<file path="config.mk">
export PLATFORM = ihp-sg13g2
export DESIGN_NAME = mem_access_unit_flat
export DESIGN_NICKNAME = d
export VERILOG_FILES = /design/src/rtl/mem_access_unit_if.sv /design/src/rtl/mem_access_unit.sv /design/src/flat_wrapper.sv
export SDC_FILE = /design/constraint.sdc
export NUM_CORES = 1
export LEC_CHECK = 0
export ABC_AREA = 1
export BUFFER_PORTS_ARGS = -buffer_cell sg13g2_buf_2
export CAP_MARGIN = 20
export CORE_MARGIN = 24
export CORE_UTILIZATION = 45
export DETAILED_ROUTE_END_ITERATION = 16
export PLACE_DENSITY = 0.83
export SKIP_CTS_REPAIR_TIMING = 1
export SYNTH_ARGS = -nofsm -noshare
export SYNTH_HDL_FRONTEND = slang
export SYNTH_SLANG_ARGS = --single-unit
export TNS_END_PERCENT = 5
</file>
<file path="constraint.sdc">
create_clock -name clk -period 3.1 [get_ports clk]
set_clock_uncertainty 0.05 [all_clocks]
set_input_delay 0.465 -clock clk [delete_from_list [all_inputs] [get_ports clk]]
set_output_delay 0.465 -clock clk [all_outputs]
set_load 0.1 [all_outputs]
</file>
<file path="src/rtl/mem_access_unit_if.sv">
// mem_access_unit_if: request, register-file and byte-bus signals of the load/store unit
interface mem_access_unit_if;
    logic        req_valid;
    logic        req_ready;
    logic        req_store;
    logic [3:0]  req_reg;
    logic [15:0] req_addr;
    logic [3:0]  mem_index;
    logic [15:0] mem_store_data;
    logic [15:0] mem_load_data;
    logic        mem_load_en;
    logic        bus_req;
    logic        bus_we;
    logic [15:0] bus_addr;
    logic [7:0]  bus_wdata;
    logic [7:0]  bus_rdata;
    logic        bus_ack;
    logic        done;
    logic        err;
    modport master (
        input  req_valid, req_store, req_reg, req_addr, mem_store_data, bus_rdata, bus_ack,
        output req_ready, mem_index, mem_load_data, mem_load_en, bus_req, bus_we, bus_addr,
               bus_wdata, done, err
    );
    modport slave (
        output req_valid, req_store, req_reg, req_addr, mem_store_data, bus_rdata, bus_ack,
        input  req_ready, mem_index, mem_load_data, mem_load_en, bus_req, bus_we, bus_addr,
               bus_wdata, done, err
    );
endinterface

</file>
<file path="src/rtl/mem_access_unit.sv">
// mem_access_unit: moves a 16-bit register word to/from byte-wide memory in two bus beats
module mem_access_unit #(
    parameter bit          BIG_ENDIAN = 1'b0,
    parameter int unsigned TIMEOUT    = 255
) (
    input logic clk,
    input logic rst,
    mem_access_unit_if.master io
);
    typedef enum logic [1:0] {IDLE, BEAT0, BEAT1, FIN} state_t;
    state_t      state_q, state_d;
    logic        store_q, store_d;
    logic [3:0]  reg_q, reg_d;
    logic [15:0] addr_q, addr_d;
    logic [15:0] data_q, data_d;
    logic [7:0]  cnt_q, cnt_d;
    logic        err_q, err_d;
    logic        beat, lane_lo, fin, timed_out;
    always_comb begin
        state_d   = state_q;
        store_d   = store_q;
        reg_d     = reg_q;
        addr_d    = addr_q;
        data_d    = data_q;
        cnt_d     = cnt_q;
        err_d     = err_q;
        beat      = state_q == BEAT0 || state_q == BEAT1;
        lane_lo   = (state_q == BEAT0) != BIG_ENDIAN;
        fin       = state_q == FIN;
        timed_out = TIMEOUT != 0 && cnt_q == 8'(TIMEOUT - 1);
        case (state_q)
            IDLE: if (io.req_valid && !rst) begin
                store_d = io.req_store;
                reg_d   = io.req_reg;
                addr_d  = io.req_addr;
                data_d  = io.req_store && io.req_reg != 4'd0 ? io.mem_store_data : 16'h0000;
                cnt_d   = 8'd0;
                err_d   = 1'b0;
                state_d = BEAT0;
            end
            BEAT0, BEAT1: if (io.bus_ack) begin
                data_d  = store_q ? data_q :
                          lane_lo ? {data_q[15:8], io.bus_rdata} : {io.bus_rdata, data_q[7:0]};
                cnt_d   = 8'd0;
                state_d = state_q == BEAT0 ? BEAT1 : FIN;
            end else if (timed_out) begin
                err_d   = 1'b1;
                state_d = FIN;
            end else begin
                cnt_d   = cnt_q + 8'd1;
            end
            default: state_d = IDLE;
        endcase
    end
    always_ff @(posedge clk) begin
        if (rst) begin
            state_q <= IDLE;
            store_q <= 1'b0;
            reg_q   <= 4'd0;
            addr_q  <= 16'h0000;
            data_q  <= 16'h0000;
            cnt_q   <= 8'd0;
            err_q   <= 1'b0;
        end else begin
            state_q <= state_d;
            store_q <= store_d;
            reg_q   <= reg_d;
            addr_q  <= addr_d;
            data_q  <= data_d;
            cnt_q   <= cnt_d;
            err_q   <= err_d;
        end
    end
    assign io.req_ready     = state_q == IDLE && !rst;
    assign io.mem_index     = state_q == IDLE ? io.req_reg : reg_q;
    assign io.bus_req       = beat;
    assign io.bus_we        = beat && store_q;
    assign io.bus_addr      = state_q == BEAT0 ? addr_q : state_q == BEAT1 ? addr_q + 16'd1 : 16'h0000;
    assign io.bus_wdata     = beat && store_q ? (lane_lo ? data_q[7:0] : data_q[15:8]) : 8'h00;
    assign io.done          = fin;
    assign io.err           = fin && err_q;
    assign io.mem_load_en   = fin && !store_q && !err_q && reg_q != 4'd0;
    assign io.mem_load_data = io.mem_load_en ? data_q : 16'h0000;
endmodule
</file>
<file path="src/flat_wrapper.sv">
// flat-port wrapper written by rule: the top's interface ports become plain ports
module mem_access_unit_flat 
#(
    parameter bit          BIG_ENDIAN = 1'b0,
    parameter int unsigned TIMEOUT    = 255
)
  (clk, rst, io_req_valid, io_req_store, io_req_reg, io_req_addr, io_mem_store_data, io_bus_rdata, io_bus_ack, io_req_ready, io_mem_index, io_mem_load_data, io_mem_load_en, io_bus_req, io_bus_we, io_bus_addr, io_bus_wdata, io_done, io_err);
  mem_access_unit_if io_i ();
  input logic clk;
  input logic rst;
  input wire logic [$bits(io_i.req_valid)-1:0] io_req_valid;
  input wire logic [$bits(io_i.req_store)-1:0] io_req_store;
  input wire logic [$bits(io_i.req_reg)-1:0] io_req_reg;
  input wire logic [$bits(io_i.req_addr)-1:0] io_req_addr;
  input wire logic [$bits(io_i.mem_store_data)-1:0] io_mem_store_data;
  input wire logic [$bits(io_i.bus_rdata)-1:0] io_bus_rdata;
  input wire logic [$bits(io_i.bus_ack)-1:0] io_bus_ack;
  output wire logic [$bits(io_i.req_ready)-1:0] io_req_ready;
  output wire logic [$bits(io_i.mem_index)-1:0] io_mem_index;
  output wire logic [$bits(io_i.mem_load_data)-1:0] io_mem_load_data;
  output wire logic [$bits(io_i.mem_load_en)-1:0] io_mem_load_en;
  output wire logic [$bits(io_i.bus_req)-1:0] io_bus_req;
  output wire logic [$bits(io_i.bus_we)-1:0] io_bus_we;
  output wire logic [$bits(io_i.bus_addr)-1:0] io_bus_addr;
  output wire logic [$bits(io_i.bus_wdata)-1:0] io_bus_wdata;
  output wire logic [$bits(io_i.done)-1:0] io_done;
  output wire logic [$bits(io_i.err)-1:0] io_err;
  assign io_i.req_valid = io_req_valid;
  assign io_i.req_store = io_req_store;
  assign io_i.req_reg = io_req_reg;
  assign io_i.req_addr = io_req_addr;
  assign io_i.mem_store_data = io_mem_store_data;
  assign io_i.bus_rdata = io_bus_rdata;
  assign io_i.bus_ack = io_bus_ack;
  assign io_req_ready = io_i.req_ready;
  assign io_mem_index = io_i.mem_index;
  assign io_mem_load_data = io_i.mem_load_data;
  assign io_mem_load_en = io_i.mem_load_en;
  assign io_bus_req = io_i.bus_req;
  assign io_bus_we = io_i.bus_we;
  assign io_bus_addr = io_i.bus_addr;
  assign io_bus_wdata = io_i.bus_wdata;
  assign io_done = io_i.done;
  assign io_err = io_i.err;
  mem_access_unit #(.BIG_ENDIAN(BIG_ENDIAN), .TIMEOUT(TIMEOUT)) u_core (.clk(clk), .rst(rst), .io(io_i));
endmodule
</file>
After elaboration in Yosys (flattened, before gate mapping)
Cells that the tools add are included.
Storage, ports and cells
  register bits after elaboration: 48
  input port bits: 49
  output and inout port bits: 50
  logic and storage cells: 71
Cells by class
  $add $sub $neg: 2
  eq/ne operators: 13
  mux-type cells: 25
  reductions and logical operators: 23
Operator list (count)
  16-bit 2-to-1 mux: 8
  8-bit 2-to-1 mux: 5
  16-bit one-hot mux with 2 select lines: 1
  16-bit by 1-bit adder with 16-bit output (second input constant): 1
  8-bit one-hot mux with 2 select lines: 1
  5-bit AND reduction: 2
  8-bit by 1-bit adder with 8-bit output (second input constant): 1
  8-bit == test (second input constant): 1
  1-bit logical AND: 8
  2-bit inequality test (second input constant): 4
  4-bit nonzero test: 2
  2-bit 2-to-1 mux: 3
  2-bit by 1-bit inequality test with 1-bit output (second input constant): 3
  2-bit == test (second input constant): 2
  1-bit 2-to-1 mux: 4
  4-bit 2-to-1 mux: 1
  2-bit one-hot mux with 2 select lines: 1
  2-bit AND reduction: 2
  4-bit AND reduction: 1
  1-bit logical NOT: 3
  3-bit by 2-bit inequality test with 1-bit output (second input constant): 1
  3-bit inequality test (second input constant): 1
  3-bit AND reduction: 1
  2-bit by 1-bit == test with 1-bit output (second input constant): 1
  other kinds (5): 5

Depth between registers and ports, before layout
Gate-level depths: netlist of run 1.
  word-level depth: 5
  mapped depth: 11
  gate-level depth less buffers: 11

Worst setup path after synthesis of run 1
OpenSTA, ideal clock, no wires.
  kind: register to output
  start point: reg u_core.state_q[0]
  end point: out io_mem_load_data[10]
  data arrival time: 2.932 ns
  required time: 2.585 ns
  path slack: -0.347 ns
  cell stages (with the launch flop): 6
  buffers on the path: 1
  cells stage by stage: dfrbpq_1 -> nand2_1 -> nor4_1 -> inv_1 -> buf_1 -> nor2_1
Between the ends
  word-level cells in the longest chain between the ends: 5
Ends and longest elaborated chain
  from (decl): line mem_access_unit.sv:11  | state_t state_q, state_d;
  from (signal assigned): line mem_access_unit.sv:65  | state_q <= state_d;
  2-bit == test: line mem_access_unit.sv:29  | fin = state_q == FIN;
  1-bit logical AND (3 in series): line mem_access_unit.sv:82  | assign io.mem_load_en = fin && !store_q && !err_q && reg_q != 4'd0;
  via io_mem_load_en: line flat_wrapper.sv:21  | output wire logic [$bits(io_i.mem_load_en)-1:0] io_mem_load_en;
  16-bit 2-to-1 mux: line mem_access_unit.sv:83  | assign io.mem_load_data = io.mem_load_en ? data_q : 16'h0000;
  to (decl): line flat_wrapper.sv:20  | output wire logic [$bits(io_i.mem_load_data)-1:0] io_mem_load_data;
The timed path passes the listed nets, and every way through them passes these cells.

Final worst setup path of run 1
  start point: reg u_core.state_q[0]
  end point: out io_bus_addr[15]
Between the ends
  word-level cells in the longest chain between the ends: 3
  elaborated cells on any way between the ends: 4
  classes of those cells: 2 x eq/ne; 2 x mux
Ends and longest elaborated chain
  2-bit == test: line mem_access_unit.sv:78  | assign io.bus_addr = state_q == BEAT0 ? addr_q : state_q == BEAT1 ? addr_q + 16'd1 : 16'h0000;
  16-bit 2-to-1 mux: line mem_access_unit.sv:78
  16-bit 2-to-1 mux *: line mem_access_unit.sv:78
  to (decl): line flat_wrapper.sv:24  | output wire logic [$bits(io_i.bus_addr)-1:0] io_bus_addr;
Every way passes the cells marked *; elsewhere a longest branch is shown, timed or not.

==> metrics.txt, run 1 <==
status=finished clean; DP HPWL=~11 mm; largest net degree at the start of global routing=9; Area Growth Syn to Fin=27.4%; Cell variety after synth=24; CP Launch Type=flip-flop; max-fanout violation count=0; Tot GR Track Use=roughly 7.3%; achievable frequency=~400 MHz; Cell Area, Synth=approximately 5300 sq um; cell area after layout=between 6000 and 7000 sq um; post-synth top area share=between 40% and 50%; Seq cells post-synth=48; Tcrit/Tclk final=about 82%; max-cap viol count=0; DR WL/cell=~22 microns; setup ws final=between 0.5 and 0.6 ns; Reg area=roughly 2400 sq um; clock sink count=48; Die Wd=about 160 microns; # DRC=0; drt first pass iters=4; initial antenna violation count=0; Seq/Total Area, Yosys=between 40 and 50%; # rows=28; PwrDens=approximately 250 nW/um^2; Max clock buf depth=2; placer's final routability congestion estimate=0.583; synth warn=1; I/O pins=between 90 and 100; # setup viols final=0; antenna cells=0; core area=about 11000 sq um; leading post-synthesis cells by cell area=dfrbpq_1, nor2_1, a21oi_1; HP Class=reg2reg; Hold Violations, Final=0; Area after DPL=approximately 6600 sq um; DR WL Metal4=638 microns; Die Y=around 160 microns; CTS H-tree depth=3; grt ovf=0; Well Taps=0; cells after synthesis=406; WL final=approximately 13 mm; maximum VDD drop=slightly above 0.002 V; 1st-iter DRT viols=about 180; Via density=~5.3; Worst EP arrival=2.01 ns; CTS buffer count=9; CP max FO=6; Slew Limit Fails=0; share of cells above drive strength 1=about a fifth; Synth Area per Inst=13.0 sq um; RSZ-0062 raised after global routing=false; die area=roughly 24000 sq um; DRT Metal2 WL=6.77 mm; TritonCTS clock tree=built; Critical Path RT=about 2.6 ns; kind of critical path=reg2out; area of the multi-input gates=approximately 2500 sq um; Max-slew headroom=90.7%; crit path time final=2.53 ns; Leak Pwr=between 0.3 and 0.4 uW; later-pin clock latency in the skew report=0.23 ns; Final #Nets=around 620; # fillers=between 600 and 700; Port Buffers=98; first-pass GRT wire length=between 20 and 25 mm; Main synth FF type=dfrbpq_1; Sum Neg Setup Slack=0 ns; count leader, synth=nor2_1; cell taking the most area after synthesis=dfrbpq_1; vias in the first global route=approximately 3200; CP Capture Type=output pin; DRT antenna net count=0; clock slew at reported path FFs=about 0.05 ns; worst slew pin tran=about 0.23 ns; Clock Root Buffer=buf_4; WL Metal3=around 5.4 mm; Post-synth top cells=nor2_1, inv_1, dfrbpq_1, nand2_1, a21oi_1; initial core utilization=a little under half; pre-CTS setup slack=about 0.83 ns; via count=3046
==> sequential cells by signal, summed over array words and instances, names as in the netlist <==
| signal | flops |
|---|---|
| u_core.reg_q | 4 |
| u_core.addr_q | 16 |
| u_core.state_q | 2 |
| u_core.data_q | 16 |
| u_core.store_q | 1 |
| u_core.cnt_q | 8 |
| u_core.err_q | 1 |
==> cells in the final DEF, fill, tap and decap left out, drive strengths merged <==
cell	instances
nor2	69
nor4	5
and2	1
dfrbpq	48
o21ai	27
nor3	19
nand3	35
nor2b	4
buf	134
nand2	49
nand3b	17
mux2	1
nand2b	3
and3	2
tiehi	48
a21oi	42
nand4	5
inv	62
==> per-layer routing <==
layer	vias to the layer above	global-route usage, %	share of wire, %
Metal4	2	0.340	5.0
Metal5	-	0	0.047
Metal3	84	10.8	42
Metal2	1316	19.2	53
Metal1	1644	-	-
==> layout make-up <==
| type | instances | share of cell area (%) |
|---|---|---|
| flip-flops and latches | 48 | 34.9 |
| clock buffers | 9 | 1.94 |
| inverters | 62 | 5.19 |
| tie cells | 48 | 5.17 |
| multi-input cells | 279 | 36.8 |
| repair buffers | 125 | 16.1 |
==> per-stage QoR <==
stage / total power [uW] / std cells / hold WS (ns) / utilization (%)
floorplan: 1340 / 453 / 0.214 / -
detailed placement: 1470 / 562 / 0.245 / 57.9
global placement: 1460 / 562 / 0.224 / 57.9
finish: 1700 / 571 / 0.254 / 59.0
CTS: 1710 / 571 / 0.259 / 59.0
global route: 1790 / 571 / 0.280 / 59.0
==> path summary, 6_finish.rpt <==
check | startpoint | end | slack (ns) | depth (start not counted)
setup / recovery | u_core.state_q[0] | io_bus_addr[15] | 0.57 | 11
hold / removal | u_core.cnt_q[6] | u_core.cnt_q[6] | 0.25 | 2
setup reg to reg | u_core.state_q[0] | u_core.data_q[1] | 1.26 | 8
hold reg to reg | u_core.cnt_q[6] | u_core.cnt_q[6] | 0.25 | 2
==> cells by family (layout without fill, tap and decap cells) <==
group	after synthesis	after routing	synth area share [%]
other	1	48	0.137
AND/OR/NAND/NOR	209	209	34.5
flip-flops	48	48	44.4
buffers and inverters	78	196	8.81
AO/OA/AOI/OAI	69	69	11.8
multiplexers	1	1	0.343
==> power by group <==
group / internal [uW] / switching [uW]
registers: 945 / 33.5
clock network: 107 / 135
logic: 129 / 354
==> critical path: stages, from the launching register on <==
cell,delay [ns]
dfrbpq_1,0.28
inv_8,0.05
nand2_2,0.05
nor2_2,0.09
nand4_1,0.17
nor3_2,0.16
nand4_1,0.23
nor3_2,0.20
nand3_1,0.15
nand2b_1,0.08
nor2b_2,0.11
buf_2,0.22
(Power assumes the default switching activity.)
==> run 2, diff against run 1 <==
==> constraint.sdc (replaced) <==
create_clock -name clk -period 2.6 [get_ports clk]
set_clock_uncertainty 0.05 [all_clocks]
set_input_delay 0.39 -clock clk [delete_from_list [all_inputs] [get_ports clk]]
set_output_delay 0.39 -clock clk [all_outputs]
set_load 0.1 [all_outputs]
==> metrics.txt, run 2 (same netlist as run 1, synthesis figures left out) <==
status=finished clean; core area=11400 sq um (unchanged); Worst Path Buf+Inv=3 (+1); max-fanout violation count=0 (unchanged); DRT antenna net count=0 (unchanged); Final Util=59.2% (+0.22 points); CP top delay family=simple AND/OR/NAND/NOR gates; DR WL/cell=21.8 microns (-3.1%); hold_ws=0.249 ns (-0.00529 ns); max-cap viol count=0 (unchanged); commonest cells after routing, fill and taps aside=buf_2, nor2_1, inv_1; Area Growth Syn to Fin=27.9%; Max clock buf depth=2 (unchanged); Crit. path cell count=12 (+1); vias in the first global route=3022 (-4.2%); Largest regs=u_core.addr_q (16), u_core.data_q (16), u_core.cnt_q (8); placer's final routability congestion estimate=0.575 (-1.3%); CP max FO=6 (unchanged); Well Taps=0 (unchanged); I/O pins=99 (unchanged); clock slew at reported path FFs=0.05 ns (about the same); share of cells above drive strength 1=20.9% (+0.28 points); initial antenna violation count=0 (unchanged); largest net degree at the start of global routing=9 (unchanged); crit path time final=between 2 and 2.5 ns; Worst path max stage delay=0.28 ns (about the same); Tcrit/Tclk final=roughly 90%; Reg2Reg Depth=8 (unchanged); leading cell type in the layout, fill and taps excluded=buf_2; # setup viols final=0 (unchanged); Tot GR Track Use=7.12% (-0.23 points); CTS H-tree depth=3 (unchanged); drt first pass iters=4 (unchanged); Leak Pwr=0.316 uW (+0.92%); Cell Chain, Critical Path=inv_8 > nand2_2 > nor2_2 > nand4_1 > nor3_2 > nand4_1 > buf_2 > nor3_2 > and2_1 > nor2_1 > nor2_1 > buf_2; 1st-iter DRT viols=201 (+13%); maximum VDD drop=0.00300 V (+47%); Die Wd=156 microns (unchanged); worst slew pin tran=0.263 ns (+0.0296 ns); TritonCTS clock tree=built; Worst EP arrival=1.97 ns (-0.04 ns); kind of critical path=reg2out; # DRC=0 (unchanged); Clock Root Buffer=buf_4; grt ovf=0 (unchanged); Die Y=156 microns (unchanged); die area=24500 sq um (unchanged); PwrDens=300 nW/um^2 (+19%); Max-slew headroom=89.5% (-1.2 points); Final #Nets=624 (+0.32%); Via density=5.26 (-1.5%); Port Buffers=98 (unchanged); achievable frequency=approximately 420 MHz; clock sink count=48 (unchanged); antenna cells=0 (unchanged); CP Capture Type=output pin; via count=3012 (-1.1%); DP HPWL=10.5 mm (-3.8%); HP Class=reg2reg; Slew Limit Fails=0 (unchanged); later-pin clock latency in the skew report=0.23 ns (about the same); CTS buffer count=9 (unchanged); # fillers=663 (-3.8%); CP Launch Type=flip-flop; Critical Path RT=2.16 ns (-0.42 ns); # rows=28 (unchanged); Hold Violations, Final=0 (unchanged); initial core utilization=46.3% (unchanged); Hold Crit Depth=2 (unchanged); first-pass GRT wire length=19.4 mm (-3.2%); Worst path slowest cell=dfrbpq_1; WL final=12.5 mm (-2.8%)
## run 2: metal layers
metal / vias up / wire, microns / global-route usage (%)
Metal1: 1648 / - / -
Metal2: 1297 / 6740 / 18.7
Metal3: 64 / 5270 / 10.7
Metal4: 3 / 458 / 0
Metal5: - / 26 / 0
## run 2: worst reg2reg max path, stage by stage (launching register included)
cell and delay, ns:
dfrbpq_1 0.28, nor2_1 0.27, buf_1 0.19, nand2_1 0.22, nand2_1 0.19, inv_1 0.10
nor2_1 0.17, nand3b_1 0.12, a21oi_1 0.07
## run 2: path summary, 6_finish.rpt
path	start	end	slack, ns
max reg2reg	u_core.state_q[0]	u_core.cnt_q[7]	0.83
min	u_core.cnt_q[6]	u_core.cnt_q[6]	0.25
max	u_core.state_q[0]	io_bus_addr[14]	0.19
min reg2reg	u_core.cnt_q[6]	u_core.cnt_q[6]	0.25
## run 2: where the power goes
group	total [uW]	internal, uW	switching, uW
clock	284	127	156
sequential	1170	1130	38.6
combinational	579	154	425
total	2030	1410	619
## run 2: final cells by class
cell class                 instances  area (sq um)  area share [%]
sequential                        48          2350            34.7
multi-input combinational        279          2480            36.7
tie                               48           348            5.15
inverter                          62           350            5.17
timing repair buffer             127          1110            16.3
clock buffer                       9           131            1.93
## run 2: per-stage QoR
| stage | std cells | setup TNS [ns] | total power [uW] | cell area [sq um] | setup slack, ns |
|---|---|---|---|---|---|
| floorplan | 453 | -0.742 | 1590 | 5650 | -0.0742 |
| global placement | 562 | 0 | 1740 | 6620 | 0.526 |
| detailed placement | 562 | 0 | 1760 | 6620 | 0.432 |
| CTS | 571 | 0 | 2040 | 6750 | 0.163 |
| global route | 573 | -0.0334 | 2130 | 6770 | -0.0217 |
| finish | 573 | 0 | 2030 | 6770 | 0.191 |
==> run 3, diff against run 2 <==
--- a/config.mk
+++ b/config.mk
@@ -8,10 +8,12 @@
 export ABC_AREA = 1
 export BUFFER_PORTS_ARGS = -buffer_cell sg13g2_buf_2
 export CAP_MARGIN = 20
+export CELL_PAD_IN_SITES_DETAIL_PLACEMENT = 0
+export CELL_PAD_IN_SITES_GLOBAL_PLACEMENT = 1
 export CORE_MARGIN = 24
-export CORE_UTILIZATION = 45
+export CORE_UTILIZATION = 39
 export DETAILED_ROUTE_END_ITERATION = 16
-export PLACE_DENSITY = 0.83
+export PLACE_DENSITY = 0.93
 export SKIP_CTS_REPAIR_TIMING = 1
 export SYNTH_ARGS = -nofsm -noshare
 export SYNTH_HDL_FRONTEND = slang
==> metrics.txt, run 3 (same netlist as run 1, synthesis figures left out) <==
Worst EP arrival=1.94 ns (-0.03 ns); CTS buffer count=9 (unchanged); Comb pwr share=28.5% (about the same); Well Taps=0 (unchanged); dpl cells=563 (+0.18%); crit path time final=2.38 ns (-0.0302 ns); RR Startpoint=u_core.state_q[0]; 1st-iter DRT viols=144 (-28%); maximum VDD drop=0.00724 V (+140%); Area Growth Syn to Fin=28.4%; Psw=618 uW (-0.20%); hold_ws=0.251 ns (+0.00207 ns); DP HPWL=10.7 mm (+2.2%); max-cap viol count=0 (unchanged); kind of critical path=reg2out; Hold Crit Start=u_core.cnt_q[6]; part of the power in registers=57.4% (about the same); hold endpoint=u_core.cnt_q[6]; PwrDens=298 nW/um^2 (-0.42%); DRT Metal2 WL=6.87 mm (+2.0%); Via density=5.20 (-0.99%); HP Class=reg2reg; worst slew pin tran=0.232 ns (-0.0312 ns); die area=27100 sq um (+11%); via count=3003 (-0.30%); Die Wd=164 microns (+5.1%); Sw Share=30.5% (-0.054 points); grt ovf=0 (unchanged); initial antenna violation count=0 (unchanged); largest net degree at the start of global routing=9 (unchanged); clock sink count=48 (unchanged); share of cells above drive strength 1=20.6% (-0.32 points); Die Y=164 microns (+5.1%); WL Metal3=5.64 mm (+7.1%); Reg2Reg Depth=10 (+2); RSZ-0062 raised after global routing=false; Hold Crit Depth=2 (unchanged); placer's final routability congestion estimate=0.542 (-5.8%); status=finished clean; vias in the first global route=3057 (+1.2%); Worst R2R End=u_core.cnt_q[7]; Max clock buf depth=2 (unchanged); DR WL Metal4=265 microns (-42%); CP Capture Type=output pin; Tcrit/Tclk final=91.5% (-1.2 points); Clock Root Buffer=buf_4; achievable frequency=420 MHz (+1.3%); DR WL/cell=22.2 microns (+2.0%); Port Buffers=98 (unchanged); # setup viols final=0 (unchanged); Max-slew headroom=90.7% (+1.2 points); I/O pins=99 (unchanged); Leak Pwr=0.415 uW (+31%); drt first pass iters=4 (unchanged); Slew Limit Fails=0 (unchanged); # DRC=0 (unchanged); later-pin clock latency in the skew report=0.23 ns (about the same); max-fanout violation count=0 (unchanged); Critical Path RT=2.16 ns (about the same); Int Power=1410 uW (about the same); clock slew at reported path FFs=0.05 ns (about the same); antenna cells=0 (unchanged); initial core utilization=40.2% (-6.1 points); R2R setup slack=0.98 ns (+0.15 ns); # rows=30 (+7.1%); Final #Nets=628 (+0.64%); TritonCTS clock tree=built; CTS H-tree depth=3 (unchanged); post-route insts no fill=577 (+0.70%); Clock power frac=14.0% (about the same); DRT antenna net count=0 (unchanged); WL final=12.8 mm (+2.7%); Hold Violations, Final=0 (unchanged); CP max FO=6 (unchanged); first-pass GRT wire length=20.0 mm (+3.4%); Power Total=2030 uW (about the same); leading cell type in the layout, fill and taps excluded=buf_2; highest metal used=Metal5; core area=13200 sq um (+15%); Largest regs=u_core.addr_q (16), u_core.data_q (16), u_core.cnt_q (8); CP Launch Type=flip-flop; commonest cells after routing, fill and taps aside=buf_2, nor2_1, inv_1; Tot GR Track Use=6.53% (-0.59 points)
[run 3: final cells by class]
class / count / area, sq um
Clock buffer: 9 / 131
Fill cell: 830 / 6380
Inverter: 62 / 350
Multi-Input combinational cell: 279 / 2480
Sequential cell: 48 / 2350
Tie cell: 48 / 348
Timing Repair Buffer: 131 / 1130
[run 3: worst max-delay path by stage]
stage,startpoint,endpoint,slack (ns),depth (start not counted)
5_1_grt,u_core.state_q[0],io_bus_addr[15],0.006,11
3_3_place_gp,u_core.state_q[0],io_bus_addr[15],0.49,11
6_report,u_core.state_q[0],io_bus_addr[15],0.22,11
2_1_floorplan,u_core.state_q[0],io_mem_load_data[10],-0.07,5
4_1_cts,u_core.state_q[0],io_bus_addr[15],0.12,11
3_5_place_dp,u_core.state_q[0],io_bus_addr[15],0.38,11
[run 3: critical path: stages, from the launching register on]
cell and delay (ns):
dfrbpq_1 0.28, inv_8 0.05, nand2_2 0.06, nor2_2 0.10
nand4_1 0.21, nor3_2 0.17, nand4_1 0.19, nor3_2 0.17
nand3_1 0.13, nand2b_1 0.07, nor2b_2 0.11, buf_4 0.17
[run 3: power groups by stage]
stage	logic [uW]	registers [uW]	clock network, uW
6_report	578	1160	285
5_1_grt	641	1170	325
2_1_floorplan	426	1170	0
3_3_place_gp	572	1180	0
3_5_place_dp	579	1180	0
4_1_cts	580	1160	299
[run 3: per-layer routing]
layer   GRT usage, %  vias to the layer above
Metal1             -                     1653
Metal2          16.7                     1294
Metal3          10.2                       52
Metal4             0                        4
Metal5             0                        -
[run 3: through the flow]
stage	TNS, ns	util [%]	area (sq um)	worst slack [ns]
2_1_floorplan	-0.742	-	5650	-0.0742
3_3_place_gp	0	50.3	6620	0.489
3_5_place_dp	0	50.3	6620	0.385
4_1_cts	0	51.3	6760	0.116
5_1_grt	0	51.6	6800	0.00552
6_report	0	51.6	6800	0.221
